**src/rtl/hs_req_sender.sv**
```systemverilog
// hs_req_sender: transmitting end of a four-phase req/ack handshake.
// A local word is captured on acceptance and held on req_data. req is raised,
// the remote ack is synchronised into clk, and the return-to-zero phase is
// completed before done pulses. If ack never rises, err pulses and the sender
// waits in RECOVER for any late ack to fall.
module hs_req_sender #(
  parameter int DATA_WIDTH     = 8,
  parameter int SYNC_STAGES    = 2,   // legal range 2..4
  parameter int TIMEOUT_CYCLES = 255  // 0 disables the ack-rise timeout
) (
  input  logic                  clk,
  input  logic                  n_rst,      // synchronous, active-high
  input  logic                  tx_valid,
  input  logic [DATA_WIDTH-1:0] tx_data,
  output logic                  tx_ready,
  input  logic                  async_ack,
  output logic                  req,
  output logic [DATA_WIDTH-1:0] req_data,
  output logic                  busy,
  output logic                  done,
  output logic                  err
);

  // Counter is cleared on entry to REQ_HI and stops at TIMEOUT_CYCLES-1,
  // so it never needs more than clog2(TIMEOUT_CYCLES+1) bits.
  localparam int CNT_W = (TIMEOUT_CYCLES > 0) ? $clog2(TIMEOUT_CYCLES + 1) : 1;
  localparam logic [CNT_W-1:0] CNT_LAST =
      CNT_W'((TIMEOUT_CYCLES > 0) ? (TIMEOUT_CYCLES - 1) : 0);
  localparam logic TIMEOUT_EN = (TIMEOUT_CYCLES != 0);

  typedef enum logic [1:0] {
    ST_IDLE    = 2'd0,
    ST_REQ_HI  = 2'd1,
    ST_ACK_LO  = 2'd2,
    ST_RECOVER = 2'd3
  } state_t;

  state_t                  state_q, state_d;
  logic [SYNC_STAGES-1:0]  sync_q;
  logic [CNT_W-1:0]        cnt_q, cnt_d;
  logic                    req_q, req_d;
  logic [DATA_WIDTH-1:0]   req_data_q, req_data_d;
  logic                    done_q, done_d;
  logic                    err_q, err_d;

  logic ack_s;
  logic accept;
  logic timeout_hit;

  // Only the last synchroniser stage is ever looked at by the FSM.
  assign ack_s       = sync_q[SYNC_STAGES-1];
  assign accept      = tx_valid & tx_ready;
  assign timeout_hit = TIMEOUT_EN & (cnt_q == CNT_LAST);

  // Ack synchroniser: async_ack shifts in at stage 0 and reaches ack_s after SYNC_STAGES edges.
  always_ff @(posedge clk) begin
    if (n_rst) begin
      sync_q <= '0;
    end else begin
      sync_q <= {sync_q[SYNC_STAGES-2:0], async_ack};
    end
  end

  // State and datapath registers; reset drops req on the very next edge.
  always_ff @(posedge clk) begin
    if (n_rst) begin
      state_q    <= ST_IDLE;
      cnt_q      <= '0;
      req_q      <= 1'b0;
      req_data_q <= '0;
      done_q     <= 1'b0;
      err_q      <= 1'b0;
    end else begin
      state_q    <= state_d;
      cnt_q      <= cnt_d;
      req_q      <= req_d;
      req_data_q <= req_data_d;
      done_q     <= done_d;
      err_q      <= err_d;
    end
  end

  // Next-state logic: an ack seen on the final count wins over the timeout.
  always_comb begin
    state_d = state_q;
    unique case (state_q)
      ST_IDLE: begin
        if (accept) state_d = ST_REQ_HI;
      end
      ST_REQ_HI: begin
        if (ack_s)            state_d = ST_ACK_LO;
        else if (timeout_hit) state_d = ST_RECOVER;
      end
      ST_ACK_LO: begin
        if (!ack_s) state_d = ST_IDLE;
      end
      ST_RECOVER: begin
        if (!ack_s) state_d = ST_IDLE;
      end
      default: state_d = ST_IDLE;
    endcase
  end

  // Datapath next values: capture word on acceptance, count while waiting, one-cycle pulses.
  always_comb begin
    cnt_d      = cnt_q;
    req_data_d = req_data_q;
    done_d     = 1'b0;
    err_d      = 1'b0;
    req_d      = (state_d == ST_REQ_HI);
    unique case (state_q)
      ST_IDLE: begin
        if (accept) begin
          req_data_d = tx_data;
          cnt_d      = '0;
        end
      end
      ST_REQ_HI: begin
        if (!ack_s) begin
          if (timeout_hit)     err_d = 1'b1;
          else if (TIMEOUT_EN) cnt_d = cnt_q + 1'b1;
        end
      end
      ST_ACK_LO: begin
        if (!ack_s) done_d = 1'b1;
      end
      default: begin
      end
    endcase
  end

  // Outputs: tx_ready blocked during reset and while a stale ack is still high.
  always_comb begin
    tx_ready = (state_q == ST_IDLE) & ~ack_s & ~n_rst;
    busy     = (state_q != ST_IDLE);
    req      = req_q;
    req_data = req_data_q;
    done     = done_q;
    err      = err_q;
  end

endmodule

```
**config.mk**
```make
export PLATFORM = ihp-sg13g2
export DESIGN_NAME = hs_req_sender
export DESIGN_NICKNAME = d
export VERILOG_FILES = /design/src/rtl/hs_req_sender.sv
export SDC_FILE = /design/constraint.sdc
export NUM_CORES = 1
export LEC_CHECK = 0
export ABC_AREA = 0
export ABC_CLOCK_PERIOD_IN_PS = 1100
export BUFFER_PORTS_ARGS = -buffer_cell sg13g2_buf_2
export CAP_MARGIN = 20
export CORE_MARGIN = 17
export CORE_UTILIZATION = 49
export CTS_CLUSTER_DIAMETER = 60
export DETAILED_ROUTE_END_ITERATION = 8
export PLACE_DENSITY = 0.83
export SLEW_MARGIN = 40
export SYNTH_ARGS = -nofsm -noshare
export SYNTH_HDL_FRONTEND = slang
export SYNTH_SLANG_ARGS = --single-unit
```
**constraint.sdc**
```tcl
create_clock -name clk -period 1.1 [get_ports clk]
set_clock_uncertainty 0.15 [all_clocks]
set_input_delay 0.275 -clock clk [delete_from_list [all_inputs] [get_ports clk]]
set_output_delay 0.275 -clock clk [all_outputs]
set_load 0.05 [all_outputs]
```
# --- Word level (Yosys, flattened, before mapping) ---
# Cells that the tools add are included.
totals:
  ff_bits: 23
  inputBits: 12
classes:
  bitwise_logic: 7
  add_sub_neg: 1
  n_reduce_logical: 8
  n_mux: 11
  eq_ne: 8
op_table:
  columns: ["operator", "count"]
  rows:
  - ["2-to-1 mux 8 bit", 3]
  - ["case mux 8 bit (2 select lines)", 1]
  - ["adder 8 x 1 -> 8 bit, second input constant", 1]
  - ["equality test 8 bit, second input constant", 1]
  - ["2-to-1 mux 2 bit", 4]
  - ["inequality test 2 bit, second input constant", 3]
  - ["case mux 2 bit (3 select lines)", 1]
  - ["equality test 2 x 1 -> 1 bit, second input constant", 2]
  - ["equality test 2 bit, second input constant", 2]
  - ["NOT 1 bit", 4]
  - ["AND reduction 4 bit", 1]
  - ["nonzero test 2 bit", 2]
  - ["OR reduction 2 bit", 2]
  - ["bitwise AND 1 bit", 3]
  - ["OR reduction 3 bit", 1]
  - ["zero test 2 bit", 1]
  - ["2-to-1 mux 1 bit", 2]
  - ["AND reduction 2 bit", 1]

# --- Logic depth before layout (Yosys ltp) ---
# Gate-level depths: netlist of the first run.
depth:
  ltp_word: 7
  depth_mapped: 7
  mapped_depth_nobuf: 4

# --- Least setup slack after synthesis of the first run ---
# OpenSTA, ideal clock, no wires.
synth_path:
  path_kind: "input -> register"
  startpoint: "input port n_rst"
  endpoint: "register cnt_q[6]"
  cell_stages: 6
  required_time_ps: 812
  slack_ps: -419
  n_path_buf: 2
  arrival_time_ps: 1231
  path_cell_list: "buf_8 -> nor4_2 -> and2_1 -> buf_8 -> o21ai_1 -> a221oi_1"
synth_between:
  elab_chain_cells: 5
synth_rtl:
  columns: ["element", "line", "source"]
  rows:
  - ["start: declaration", "12", "input logic n_rst,"]
  - ["NOT 1 bit", "134", "tx_ready = (state_q == ST_IDLE) & ~ack_s & ~n_rst;"]
  - ["bitwise AND 1 bit", "134", null]
  - ["net tx_ready", "15", "output logic tx_ready,"]
  - ["bitwise AND 1 bit", "52", "assign accept = tx_valid & tx_ready;"]
  - ["inequality test 2 bit (no source line)", null, null]
  - ["AND reduction 4 bit (no source line)", null, null]
  - ["end signal: assignment", "75", "cnt_q <= cnt_d;"]
  - ["end: declaration", "40", "logic [CNT_W-1:0] cnt_q, cnt_d;"]
# The timed path passes the listed nets, and every way through them passes these cells.
# A chain may end at the register's enable or synchronous reset.

# --- Final worst setup path of the first run ---
layout_path:
  startpoint: "register state_q[0]"
  endpoint: "output port tx_ready"
layout_between:
  elab_chain_cells: 3
layout_rtl:
  columns: ["element", "line", "source"]
  rows:
  - ["start: declaration", "38", "state_t state_q, state_d;"]
  - ["start signal: assignment", "74", "state_q <= state_d;"]
  - ["zero test 2 bit", "134", null]
  - ["bitwise AND 1 bit (2 in a row)", "134", null]
  - ["end: declaration", "15", null]
# Every way passes these cells.

==> qor.json, run 1 <==
{
  "sta": {
    "number_of_max_fanout_violations_in_the_final_report": 0,
    "timing_worst_slew_pin_value_ns": 0.1785,
    "final_min_period_over_clock_period_pct": 109.6,
    "count_of_pins_over_their_slew_limit": 0,
    "relSlewSlack_pct": 92.88,
    "final_period_minus_worst_setup_slack_ns": 1.206,
    "finalSetupViolations": 13,
    "finalWorstSetupSlack_ns": -0.1056,
    "grt_setup_unrepaired": "yes",
    "report.final.hold_viol_count": 0,
    "setup_total_negative_slack_ns": -0.7100,
    "highest_achievable_clock_rate_mhz": 829.4
  },
  "power_and_ir_drop": {
    "power-per-cell-area_nw_per_um2": 573.3,
    "irDropWorstVdd_mv": 5.844,
    "power_leakage_nw": 84.43,
    "report.power.total_mw": 1.625
  },
  "setup_path": {
    "cp_launch_type": "flip-flop",
    "setup.reg_to_reg.worst_slack_ns": -0.08,
    "cp_cell_sequence": "nor4_2 -> buf_2 -> buf_8",
    "critical_path.top_delay_family": "buffers and inverters",
    "worst_ep_arrival_time_ns": 0.78,
    "worst_path_max_delay_cell": "sg13g2_dfrbpq_2",
    "ws_path_type": "flip-flop to primary output",
    "crit_fanout": 3,
    "worst_ep_required_time_ns": 0.67,
    "endpoint_kind": "primary output",
    "critPathMaxStageDelay_ns": 0.21,
    "critical_path.n_buffers_inverters": 2
  },
  "die": {
    "std_cell_rows": 16,
    "initial_utilization_pct": 52.71,
    "core_area_um2": 3890,
    "num_io_pins": 25,
    "die_span_in_x_um": 98.69,
    "inserted_tap_cell_count": 0,
    "die-height_um": 98.69,
    "die_area_um2": 9739
  },
  "global_route": {
    "grt_max_degree": 9,
    "first_pass_grt_wire_length_um": 6264,
    "grt.overflow.total": 0,
    "number_of_antenna_violations_at_the_first_check_in_global_routing": 0,
    "first_global_vias": 1040,
    "gr-usage-all-layers_pct": 6.049
  },
  "place": {
    "dpl-instance-area_um2": 2540,
    "place_congestion": 0.5123,
    "post-dp-hpwl_um": 3140,
    "numPortBuffers": 24
  },
  "synth": {
    "postSynthCellCount": 119,
    "ys_top_cells_by_count": "sg13g2_dfrbpq_1, sg13g2_nand2_1, sg13g2_a21oi_1, sg13g2_inv_1, sg13g2_nor3_1",
    "synth_top_area_share_pct": 54.96,
    "synthesis_stage_register_bit_count": 23,
    "synth.lib_cells_used.distinct": 27,
    "dominantRegCellSynth": "sg13g2_dfrbpq_1",
    "yosys-top-cells-area": "sg13g2_dfrbpq_1, sg13g2_nand2_1, sg13g2_a21oi_1, sg13g2_buf_8, sg13g2_nor3_1",
    "netlist_area_um2": 2050,
    "seq_area_frac_synth_pct": 54.96,
    "syn_avg_cell_area_um2": 17.23,
    "yosysWarnings": 1,
    "synthDominantAreaCellType": "sg13g2_dfrbpq_1"
  },
  "route": {
    "via_count": 1122,
    "wirelength_um": 4355,
    "routed-wl-metal4_um": 196,
    "routed_via_density": 5.695,
    "drtPass1Iterations": 4,
    "wire_per_inst_um": 22.11,
    "wirelength_metal2_um": 2493,
    "antenna_left": 0,
    "dr.first_iter.drc_count": 99,
    "route.detailed.drc": 0,
    "routed_wire_length_on_metal3_um": 1665
  },
  "cts": {
    "clkSinkCount": 23,
    "ctsRootBufferMaster": "sg13g2_buf_2",
    "cts-root-to-sink-buffers": 2,
    "hold_buffers": 0,
    "worst_skew_pair.late_latency_ns": 0.19,
    "htree_num_levels": 2,
    "clk_pin_slew_ns": 0.06,
    "cts_tree": "built",
    "tritoncts.num_buffers": 5
  },
  "min_path": {
    "worst_hold_path_type": "input port to flip-flop"
  },
  "layout": {
    "antenna_cells": 0,
    "layout.nets": 210,
    "areaGrowthSynthToFinish_pct": 38.23,
    "final_area_um2": 2834,
    "layout-drive-gt1-share_pct": 32.49
  },
  "status": {
    "violations_in_the_final_reports": "negative setup slack",
    "run_status": "finished, violations left"
  },
  "flow_run": {
    "cap_viol_max_count": 0
  }
}
[layer usage]
metal	up-vias	track usage, %	part of all wire, %
Metal5	-	0	0
Metal1	562	-	-
Metal4	0	0	4.5
Metal2	519	16.56	57
Metal3	41	8.625	38
[repair_timing]
action                                  4_1_cts  5_1_grt
pin swaps                                     9        6
endpoints found under the setup margin       15       20
hold endpoints to repair                      0        0
setup buffers                                 6        1
cloned                                        0        0
resized for setup                            14       24
[path summary, 6_finish.rpt]
check,from,endpoint,depth (start not counted)
worst min-delay path,async_ack,sync_q[0]$_SDFF_PP0_,2
worst max register to register,state_q[0]$_SDFF_PP0_,req_data[6]$_SDFFE_PP0P_,6
worst max-delay path,state_q[0]$_SDFF_PP0_,tx_ready,3
worst min register to register,sync_q[0]$_SDFF_PP0_,sync_q[1]$_SDFF_PP0_,1
[power breakdown]
group          internal, mW  switching [mW]
Combinational        0.0833           0.119
Clock                0.0936           0.163
Sequential             1.15          0.0112
[final cells by class]
type / count / area, um^2
Tie cell: 23 / 166.9
Fill cell: 178 / 1056
Clock inverter: 1 / 5.443
Timing Repair Buffer: 56 / 571.5
Multi-Input combinational cell: 82 / 869.1
Sequential cell: 23 / 1138
Clock buffer: 5 / 45.36
Inverter: 7 / 38.10
[state kept, by name, indices dropped and copies added, names as in the netlist]
signal / cells
sync_q: 2
cnt_q: 8
req: 1
req_data: 8
err: 1
state_q: 2
done: 1
[cells by family (layout without fill, tap and decap cells)]
logic type | Yosys count | in the layout | share of synthesized area (%)
buffers and inverters | 13 | 69 | 6.460
XOR/XNOR | 4 | 4 | 2.832
AO/OA/AOI/OAI | 18 | 18 | 8.673
flip-flops | 23 | 23 | 54.96
multiplexers | 1 | 1 | 0.8850
AND/OR/NAND/NOR | 59 | 59 | 25.84
other | 1 | 23 | 0.3540
[layout by cell type (no fill, tap or decap), drive strengths merged, types with 3 or more instances in the layout]
cell type	netlist	routed
nor2b	3	3
nor4	6	6
nand2	23	23
xnor2	3	3
tiehi	1	23
nand3	4	4
buf	6	61
nand4	5	5
inv	7	8
nor3	7	7
nor2	4	4
a21oi	11	11
dfrbpq	23	23
o21ai	4	4
[stage by stage]
step	setup slack (ns)	utilization, %	hold slack (ns)	instances
global route	-0.1756	72.85	0.04968	197
detailed placement	-0.1013	65.30	0.1104	185
floorplan	-0.4127	-	0.09636	141
finish	-0.1056	72.85	0.07925	197
global placement	-0.04983	65.30	0.1040	185
CTS	-0.07175	69.78	0.06928	196
Note: power is estimated with default switching activity, not from simulation.
==> run 2, diff against run 1 <==
Settings changed: ABC_AREA 0 to 1, CORE_UTILIZATION 49 to 45, PLACE_DENSITY 0.83 to 0.77.
==> run 2 against run 1 <==
  * Critical path depth increased by 8
  * Worst setup slack improved by 0.064 ns
  * Highest routed layer is now Metal5
  * Hold slack worse by 0.018 ns
  * The flow still finishes with violations (negative setup slack)
  * Critical endpoint is now cnt_q[5]$_SDFFE_PP0P_
  * Die area rose by 8.9%
  * Sequential power barely moved
  * Sequential share of layout area down 2.1 points
  * Non-clock buffer count grew 11
  * Cell count is 13% higher
  * Combinational power rose by 26%
  * First-iteration DRC count is 41% lower
  * Critical path type is now flip-flop to flip-flop
  * Global-route usage is 0.50 points lower
  * Largest power group unchanged
==> qor.json, run 2 <==
{
  "synth": {
    "synthDominantAreaCellType": "sg13g2_dfrbpq_1",
    "synthesis_stage_register_bit_count": {"value": 23, "change": "unchanged"},
    "syn_avg_cell_area": {"value": 16.22, "unit": "um^2", "change": "-5.9%"},
    "seq_area_frac_synth": {"value": 52.63, "unit": "%", "change": "-2.3 points"},
    "yosysWarnings": {"value": 1, "change": "unchanged"},
    "netlist_area": {"value": 2141, "unit": "um^2", "change": "+4.4%"},
    "dominantRegCellSynth": "sg13g2_dfrbpq_1",
    "postSynthCellCount": {"value": 132, "change": "+11%"},
    "synth.lib_cells_used.distinct": {"value": 20, "change": "-26%"},
    "ys_top_cells_by_count": "sg13g2_dfrbpq_1, sg13g2_nand2_1, sg13g2_inv_1, sg13g2_nand2_2, sg13g2_a21oi_1",
    "synth_top_area_share": {"value": 52.63, "unit": "%", "change": "-2.3 points"},
    "yosys-top-cells-area": "sg13g2_dfrbpq_1, sg13g2_nand2_2, sg13g2_nand2_1, sg13g2_a21oi_1, sg13g2_o21ai_1",
    "most_frequent_cell_after_synthesis": "sg13g2_dfrbpq_1"
  },
  "sta": {
    "report.final.hold_viol_count": {"value": 0, "change": "unchanged"},
    "finalWorstSetupSlack": {"value": -0.04193, "unit": "ns", "change": "+0.06369 ns"},
    "grt_setup_unrepaired": "yes",
    "timing_worst_slew_pin_value": {"value": 0.1809, "unit": "ns", "change": "+0.002383 ns"},
    "final_min_period_over_clock_period": {"value": 103.8, "unit": "%", "change": "-5.8 points"},
    "final_period_minus_worst_setup_slack": {"value": 1.142, "unit": "ns", "change": "-0.06369 ns"},
    "count_of_pins_over_their_slew_limit": {"value": 0, "change": "unchanged"},
    "finalSetupViolations": {"value": 9, "change": "-4"},
    "relSlewSlack": {"value": 92.79, "unit": "%", "change": "-0.095 points"},
    "highest_achievable_clock_rate": {"value": 875.7, "unit": "MHz", "change": "+5.6%"},
    "number_of_max_fanout_violations_in_the_final_report": {"value": 0, "change": "unchanged"}
  },
  "setup_path": {
    "r2r_start": "state_q[0]$_SDFF_PP0_",
    "cp_launch_type": "flip-flop",
    "cp_cell_sequence": "inv_4 -> buf_2 -> nor2_2 -> inv_2 -> nor2_2 -> nand2_2 -> nand2_2 -> buf_2 -> inv_4 -> nand2_1 -> a21oi_2",
    "setup.reg_to_reg.worst_slack": {"value": -0.04, "unit": "ns", "change": "+0.04 ns"},
    "worst-r2r-cell-count": {"value": 11, "change": "+5"},
    "critical_path.top_delay_family": "simple AND/OR/NAND/NOR gates",
    "critical_path.n_buffers_inverters": {"value": 5, "change": "+3"},
    "worst_path_max_delay_cell": "sg13g2_dfrbpq_2",
    "crit_fanout": {"value": 5, "change": "+2"},
    "worst_ep_arrival_time": {"value": 1.09, "unit": "ns", "change": "+0.31 ns"},
    "endpoint_kind": "flip-flop",
    "ws_path_type": "flip-flop to flip-flop",
    "worst_ep_required_time": {"value": 1.05, "unit": "ns", "change": "+0.38 ns"},
    "timing.rr.end": "cnt_q[5]$_SDFFE_PP0P_",
    "critPathMaxStageDelay": {"value": 0.21, "unit": "ns", "change": "about the same"}
  },
  "die": {
    "die-height": {"value": 103.0, "unit": "um", "change": "+4.3%"},
    "inserted_tap_cell_count": {"value": 0, "change": "unchanged"},
    "die_span_in_x": {"value": 103.0, "unit": "um", "change": "+4.3%"},
    "core_area": {"value": 4411, "unit": "um^2", "change": "+13%"},
    "num_io_pins": {"value": 25, "change": "unchanged"},
    "std_cell_rows": {"value": 17, "change": "+1"},
    "die_area": {"value": 10600, "unit": "um^2", "change": "+8.9%"},
    "initial_utilization": {"value": 48.54, "unit": "%", "change": "-4.2 points"}
  },
  "layout": {
    "areaGrowthSynthToFinish_pct": 39.66,
    "nFillCells": {"value": 223, "change": "+25%"},
    "layout.cells.most_common_list": "sg13g2_buf_1, sg13g2_buf_2, sg13g2_tiehi",
    "antenna_cells": {"value": 0, "change": "unchanged"},
    "layout-drive-gt1-share": {"value": 39.46, "unit": "%", "change": "+7.0 points"},
    "layout.nets": {"value": 236, "change": "+12%"},
    "final_common_cell": "sg13g2_buf_1"
  },
  "place": {
    "post-dp-hpwl": {"value": 3033, "unit": "um", "change": "-3.4%"},
    "numPortBuffers": {"value": 24, "change": "unchanged"},
    "dp_worst_setup_slack": {"value": -0.1042, "unit": "ns", "change": "-0.002848 ns"},
    "place_congestion": {"value": 0.4709, "change": "-8.1%"}
  },
  "power_and_ir_drop": {
    "switching_share": {"value": 19.65, "unit": "%", "change": "+1.6 points"},
    "switchingPower": {"value": 0.3331, "unit": "mW", "change": "+14%"},
    "power.share.combinational": {"value": 15.0, "unit": "%", "change": "+2.6 points"},
    "report.power.total": {"value": 1.695, "unit": "mW", "change": "+4.3%"},
    "power-per-cell-area": {"value": 566.9, "unit": "nW/um^2", "change": "-1.1%"},
    "p_seq_share": {"value": 69.2, "unit": "%", "change": "-2.6 points"},
    "irDropWorstVdd": {"value": 7.528, "unit": "mV", "change": "+29%"},
    "power_leakage": {"value": 105.3, "unit": "nW", "change": "+25%"},
    "clockPowerShare": {"value": 15.8, "unit": "%", "change": "about the same"},
    "cell_internal_pwr": {"value": 1.362, "unit": "mW", "change": "+2.3%"}
  },
  "cts": {
    "worst_skew_pair.late_latency": {"value": 0.21, "unit": "ns", "change": "+0.02 ns"},
    "hold_buffers": {"value": 0, "change": "unchanged"},
    "clkSinkCount": {"value": 23, "change": "unchanged"},
    "clk_pin_slew": {"value": 0.07, "unit": "ns", "change": "about the same"},
    "cts-root-to-sink-buffers": {"value": 2, "change": "unchanged"},
    "htree_num_levels": {"value": 2, "change": "unchanged"},
    "tritoncts.num_buffers": {"value": 5, "change": "unchanged"},
    "ctsRootBufferMaster": "sg13g2_buf_2",
    "cts_tree": "built"
  },
  "status": {
    "run_status": "finished, violations left",
    "violations_in_the_final_reports": "negative setup slack"
  },
  "global_route": {
    "gr-usage-all-layers": {"value": 5.546, "unit": "%", "change": "-0.50 points"},
    "grt.overflow.total": {"value": 0, "change": "unchanged"},
    "number_of_antenna_violations_at_the_first_check_in_global_routing": {"value": 0, "change": "unchanged"},
    "first_global_vias": {"value": 1088, "change": "+4.6%"},
    "first_pass_grt_wire_length": {"value": 6386, "unit": "um", "change": "+1.9%"},
    "grt_max_degree": {"value": 9, "change": "unchanged"}
  },
  "route": {
    "antenna_left": {"value": 0, "change": "unchanged"},
    "drtPass1Iterations": {"value": 4, "change": "unchanged"},
    "wire_per_inst": {"value": 18.01, "unit": "um", "change": "-19%"},
    "wirelength": {"value": 4017, "unit": "um", "change": "-7.8%"},
    "via_count": {"value": 1102, "change": "-1.8%"},
    "routed_via_density": {"value": 4.942, "change": "-13%"},
    "dr.first_iter.drc_count": {"value": 58, "change": "-41%"},
    "route.detailed.drc": {"value": 0, "change": "unchanged"}
  },
  "min_path": {
    "startpoint_of_the_most_critical_hold_path": "async_ack",
    "hold-path-endpoint": "sync_q[0]$_SDFF_PP0_",
    "worst_hold_path_type": "input port to flip-flop",
    "worstHoldPathCells": {"value": 2, "change": "unchanged"}
  },
  "flow_run": {
    "cap_viol_max_count": {"value": 0, "change": "unchanged"}
  }
}
## run 2: cell types whose count changed after synthesis, moves of 4 or more
cell            before  now
sg13g2_nor2_2        0    7
sg13g2_nand2_2       0   13
sg13g2_nand2_1      23   16
sg13g2_o21ai_1       4   10
sg13g2_inv_1         7   14
sg13g2_a21oi_2       0    6
sg13g2_inv_2         0    4
sg13g2_nor4_1        5    1
sg13g2_nand4_1       5    0
## run 2: layout make-up
type | count | area (um^2) | area share [%]
flip-flops and latches | 23 | 1138 | 38.05
clock inverters | 1 | 5.443 | 0.1820
repair buffers | 67 | 649.6 | 21.72
tie cells | 23 | 166.9 | 5.583
multi-input cells | 83 | 829.2 | 27.73
inverters | 21 | 156.0 | 5.218
clock buffers | 5 | 45.36 | 1.517
## run 2: worst reg2reg max path: stages (launching register included)
cell	delay, ns
sg13g2_dfrbpq_2	0.21
sg13g2_inv_4	0.03
sg13g2_buf_2	0.07
sg13g2_nor2_2	0.07
sg13g2_inv_2	0.04
sg13g2_nor2_2	0.07
sg13g2_nand2_2	0.06
sg13g2_nand2_2	0.08
sg13g2_buf_2	0.11
sg13g2_inv_4	0.03
sg13g2_nand2_1	0.05
sg13g2_a21oi_2	0.06
## run 2: what timing repair did
item | in CTS | in global routing
pin swaps | 3 | 9
setup endpoints to repair | 7 | 15
resized for setup | 10 | 23
setup buffers | 8 | 7
## run 2: logic make-up after synthesis
kind of cell	share of synthesized area, %
AO/OA/AOI/OAI	14.07
buffers and inverters	10.25
flip-flops	52.63
other	0.3390
AND/OR/NAND/NOR	22.71
## run 2: power groups by stage
stage	Sequential [mW]	Combinational (mW)	Clock (mW)
after floorplan	1.23	0.0972	0
after global placement	1.19	0.201	0
after detailed placement	1.19	0.205	0
after CTS	1.17	0.228	0.276
after global routing	1.17	0.274	0.313
final	1.17	0.254	0.267
## run 2: metal layers
| metal | vias to the layer above | share of wire (%) | routed length [um] | track usage (%) |
|---|---|---|---|---|
| Metal5 | - | 0.12 | 5 | 0 |
| Metal4 | 2 | 2.7 | 108 | 0 |
| Metal3 | 30 | 37 | 1480 | 7.196 |
| Metal2 | 475 | 60 | 2422 | 16.19 |
| Metal1 | 595 | - | - | - |
## run 2: how the worst max path moves through the flow
| stage | to | slack, ns | startpoint | depth (start not counted) |
|---|---|---|---|---|
| after global placement | cnt_q[3]$_SDFFE_PP0P_ | -0.07 | n_rst | 9 |
| final | cnt_q[5]$_SDFFE_PP0P_ | -0.04 | state_q[0]$_SDFF_PP0_ | 11 |
| after detailed placement | cnt_q[2]$_SDFFE_PP0P_ | -0.10 | n_rst | 9 |
| after floorplan | cnt_q[1]$_SDFFE_PP0P_ | -0.29 | state_q[1]$_SDFF_PP0_ | 9 |
| after global routing | cnt_q[7]$_SDFFE_PP0P_ | -0.11 | state_q[0]$_SDFF_PP0_ | 9 |
| after CTS | tx_ready | -0.05 | state_q[1]$_SDFF_PP0_ | 4 |
## run 2: per-stage QoR
step | area [um^2] | utilization, % | TNS [ns] | std cells | hold slack [ns]
2_1_floorplan | 2306 | - | -4.179 | 154 | 0.09636
3_3_place_gp | 2700 | 61.21 | -0.7652 | 204 | 0.09864
3_5_place_dp | 2700 | 61.21 | -1.043 | 204 | 0.1063
4_1_cts | 2858 | 64.79 | -0.2481 | 217 | 0.05845
5_1_grt | 2990 | 67.79 | -1.022 | 223 | 0.04035
6_report | 2990 | 67.79 | -0.2350 | 223 | 0.06161
==> run 3, diff against run 2 <==
Settings changed: ABC_AREA 1 to unset, GPL_TIMING_DRIVEN set to 0.
==> run 3 against run 2 <==
  * The run still ends with negative setup slack unresolved
  * Critical path type unchanged
  * First-iteration DRC count grew to 3.3 times the previous value
  * Global-route usage grew 1.1 points
  * Sequential cell count is the same
  * Combinational power shrank 2%
  * Non-clock buffer count shrank 9
  * Register-to-register slack lost 0.22 ns
  * Highest routed layer unchanged
  * Largest cell class unchanged
  * Cell count shrank 11%
  * Core utilization grew 2.9 points
  * Power shrank 0.84%
  * Design area grew 2.1%
==> qor.json, run 3 (same netlist as run 1, synthesis figures left out) <==
{
  "place": {
    "numPortBuffers": {"value": 23, "change": "-4.2%"},
    "dpl-instance-area": {"value": 2469, "unit": "um^2", "change": "-8.5%"},
    "place_congestion": {"value": 0.5119, "change": "+8.7%"},
    "post-dp-hpwl": {"value": 2855, "unit": "um", "change": "-5.9%"},
    "dp_worst_setup_slack": {"value": -0.3047, "unit": "ns", "change": "-0.2005 ns"}
  },
  "sta": {
    "final.hold.worst_slack": {"value": 0.06622, "unit": "ns", "change": "+0.004604 ns"},
    "highest_achievable_clock_rate": {"value": 733.4, "unit": "MHz", "change": "-16%"},
    "final_period_minus_worst_setup_slack": {"value": 1.364, "unit": "ns", "change": "+0.2217 ns"},
    "grt_setup_unrepaired": "yes",
    "report.final.hold_viol_count": {"value": 0, "change": "unchanged"},
    "relSlewSlack": {"value": 91.31, "unit": "%", "change": "-1.5 points"},
    "timing_worst_slew_pin_value": {"value": 0.2178, "unit": "ns", "change": "+0.03697 ns"},
    "count_of_pins_over_their_slew_limit": {"value": 0, "change": "unchanged"},
    "finalSetupViolations": {"value": 20, "change": "+11"},
    "finalWorstSetupSlack": {"value": -0.2636, "unit": "ns", "change": "-0.2217 ns"},
    "final_min_period_over_clock_period": {"value": 124.0, "unit": "%", "change": "+20 points"},
    "number_of_max_fanout_violations_in_the_final_report": {"value": 0, "change": "unchanged"}
  },
  "die": {
    "die_area": {"value": 10300, "unit": "um^2", "change": "-2.8%"},
    "num_io_pins": {"value": 25, "change": "unchanged"},
    "die_span_in_x": {"value": 101.5, "unit": "um", "change": "-1.4%"},
    "std_cell_rows": {"value": 17, "change": "unchanged"},
    "initial_utilization": {"value": 47.48, "unit": "%", "change": "-1.1 points"},
    "inserted_tap_cell_count": {"value": 0, "change": "unchanged"},
    "core_area": {"value": 4318, "unit": "um^2", "change": "-2.1%"},
    "die-height": {"value": 101.5, "unit": "um", "change": "-1.4%"}
  },
  "setup_path": {
    "ws_path_type": "flip-flop to flip-flop",
    "critPathMaxStageDelay": {"value": 0.23, "unit": "ns", "change": "+0.02 ns"},
    "crit_start": "state_q[0]$_SDFF_PP0_",
    "endpoint_kind": "flip-flop",
    "critical_path.n_buffers_inverters": {"value": 2, "change": "-3"},
    "cp_launch_type": "flip-flop",
    "worst_path_max_delay_cell": "sg13g2_nand4_1",
    "worst-r2r-cell-count": {"value": 6, "change": "-5"},
    "worst_ep_arrival_time": {"value": 1.28, "unit": "ns", "change": "+0.19 ns"},
    "path_common_cell": "sg13g2_buf_1",
    "crit_fanout": {"value": 3, "change": "-2"},
    "setup.reg_to_reg.worst_slack": {"value": -0.26, "unit": "ns", "change": "-0.22 ns"},
    "cp_cell_sequence": "buf_1 -> buf_1 -> nor2b_1 -> nand4_1 -> xor2_1 -> nor3_1",
    "worst_ep_required_time": {"value": 1.02, "unit": "ns", "change": "-0.03 ns"},
    "r2r_start": "state_q[0]$_SDFF_PP0_",
    "timing.rr.end": "cnt_q[2]$_SDFFE_PP0P_",
    "critical_path.top_delay_family": "simple AND/OR/NAND/NOR gates"
  },
  "layout": {
    "sequential_cell_area": {"value": 1139, "unit": "um^2", "change": "+0.16%"},
    "final_area": {"value": 3054, "unit": "um^2", "change": "+2.1%"},
    "antenna_cells": {"value": 0, "change": "unchanged"},
    "final_common_cell": "sg13g2_buf_2",
    "layout.nets": {"value": 212, "change": "-10%"},
    "layout-drive-gt1-share": {"value": 38.69, "unit": "%", "change": "-0.77 points"},
    "layout.cells.most_common_list": "sg13g2_buf_2, sg13g2_tiehi, sg13g2_buf_1",
    "multi_input_comb_area": {"value": 921.7, "unit": "um^2", "change": "+11%"},
    "final_core_utilization": {"value": 70.71, "unit": "%", "change": "+2.9 points"},
    "areaGrowthSynthToFinish_pct": 48.94,
    "nFillCells": {"value": 188, "change": "-16%"}
  },
  "route": {
    "wirelength_metal2": {"value": 2805, "unit": "um", "change": "+16%"},
    "via_count": {"value": 1185, "change": "+7.5%"},
    "wire_per_inst": {"value": 26.01, "unit": "um", "change": "+44%"},
    "routed_via_density": {"value": 5.955, "change": "+21%"},
    "routed_wire_length_on_metal3": {"value": 1863, "unit": "um", "change": "+26%"},
    "dr.first_iter.drc_count": {"value": 189, "change": "+230%"},
    "drtPass1Iterations": {"value": 4, "change": "unchanged"},
    "route.detailed.drc": {"value": 0, "change": "unchanged"},
    "wirelength": {"value": 5175, "unit": "um", "change": "+29%"},
    "antenna_left": {"value": 0, "change": "unchanged"},
    "routed-wl-metal4": {"value": 503, "unit": "um", "change": "+370%"}
  },
  "flow_run": {
    "cap_viol_max_count": {"value": 0, "change": "unchanged"}
  },
  "cts": {
    "worst_skew_pair.late_latency": {"value": 0.20, "unit": "ns", "change": "about the same"},
    "clkSinkCount": {"value": 23, "change": "unchanged"},
    "tritoncts.num_buffers": {"value": 5, "change": "unchanged"},
    "clk_pin_slew": {"value": 0.06, "unit": "ns", "change": "about the same"},
    "cts-root-to-sink-buffers": {"value": 2, "change": "unchanged"},
    "cts_tree": "built",
    "ctsRootBufferMaster": "sg13g2_buf_2",
    "hold_buffers": {"value": 0, "change": "unchanged"},
    "htree_num_levels": {"value": 2, "change": "unchanged"}
  },
  "min_path": {
    "startpoint_of_the_most_critical_hold_path": "async_ack",
    "worst_hold_path_type": "input port to flip-flop",
    "hold-path-endpoint": "sync_q[0]$_SDFF_PP0_",
    "worstHoldPathCells": {"value": 2, "change": "unchanged"}
  },
  "power_and_ir_drop": {
    "report.power.total": {"value": 1.681, "unit": "mW", "change": "-0.84%"},
    "cell_internal_pwr": {"value": 1.362, "unit": "mW", "change": "about the same"},
    "power-per-cell-area": {"value": 550.5, "unit": "nW/um^2", "change": "-2.9%"},
    "switchingPower": {"value": 0.3186, "unit": "mW", "change": "-4.4%"},
    "clockPowerShare": {"value": 15.8, "unit": "%", "change": "about the same"},
    "irDropWorstVdd": {"value": 4.938, "unit": "mV", "change": "-34%"},
    "power.share.combinational": {"value": 14.9, "unit": "%", "change": "about the same"},
    "p_seq_share": {"value": 69.4, "unit": "%", "change": "+0.2 points"},
    "switching_share": {"value": 18.95, "unit": "%", "change": "-0.70 points"},
    "power_leakage": {"value": 103.3, "unit": "nW", "change": "-1.9%"}
  },
  "global_route": {
    "grt_max_degree": {"value": 9, "change": "unchanged"},
    "number_of_antenna_violations_at_the_first_check_in_global_routing": {"value": 0, "change": "unchanged"},
    "gr-usage-all-layers": {"value": 6.657, "unit": "%", "change": "+1.1 points"},
    "first_global_vias": {"value": 1137, "change": "+4.5%"},
    "grt.overflow.total": {"value": 0, "change": "unchanged"},
    "first_pass_grt_wire_length": {"value": 7437, "unit": "um", "change": "+16%"}
  },
  "status": {
    "violations_in_the_final_reports": "negative setup slack",
    "run_status": "finished, violations left"
  }
}
## run 3: power groups by stage
stage | combinational (mW) | clock [mW] | sequential (mW)
after global routing | 0.265 | 0.309 | 1.16
after global placement | 0.148 | 0 | 1.19
after floorplan | 0.0834 | 0 | 1.21
after CTS | 0.210 | 0.273 | 1.16
after detailed placement | 0.155 | 0 | 1.19
final | 0.250 | 0.265 | 1.17
## run 3: how the worst max path moves through the flow
stage	endpoint	slack (ns)	cells after the start
2_1_floorplan	cnt_q[6]$_SDFFE_PP0P_	-0.41	6
3_3_place_gp	cnt_q[6]$_SDFFE_PP0P_	-0.13	6
3_5_place_dp	req_data[3]$_SDFFE_PP0P_	-0.30	8
4_1_cts	tx_ready	-0.12	3
5_1_grt	cnt_q[2]$_SDFFE_PP0P_	-0.33	6
6_report	cnt_q[2]$_SDFFE_PP0P_	-0.26	6
## run 3: routing by layer
metal	up-vias	share of wire, %	GRT usage, %
Metal1	564	-	-
Metal2	544	54	18.54
Metal3	75	36	9.016
Metal4	2	9.7	0.5189
Metal5	-	0.058	0
## run 3: what timing repair did
action / 4_1_cts / 5_1_grt
gates cloned: 0 / 0
endpoints found under the setup margin: 20 / 21
pin swaps: 24 / 14
setup buffers: 20 / 7
gates resized for setup: 39 / 23
## run 3: metrics by stage
| stage | instances | setup TNS [ns] |
|---|---|---|
| floorplan | 141 | -5.807 |
| global placement | 164 | -1.061 |
| detailed placement | 168 | -3.200 |
| CTS | 194 | -0.8996 |
| global route | 199 | -4.113 |
| finish | 199 | -2.702 |
## run 3: final cells by class
type                    instances  area share [%]
clock inverters                 1          0.1783
plain buffers                   6           4.991
flip-flops and latches         23           37.31
multi-input cells              82           30.18
clock buffers                   5           1.485
repair buffers                 52           19.13
tie cells                      23           5.466
inverters                       7           1.248
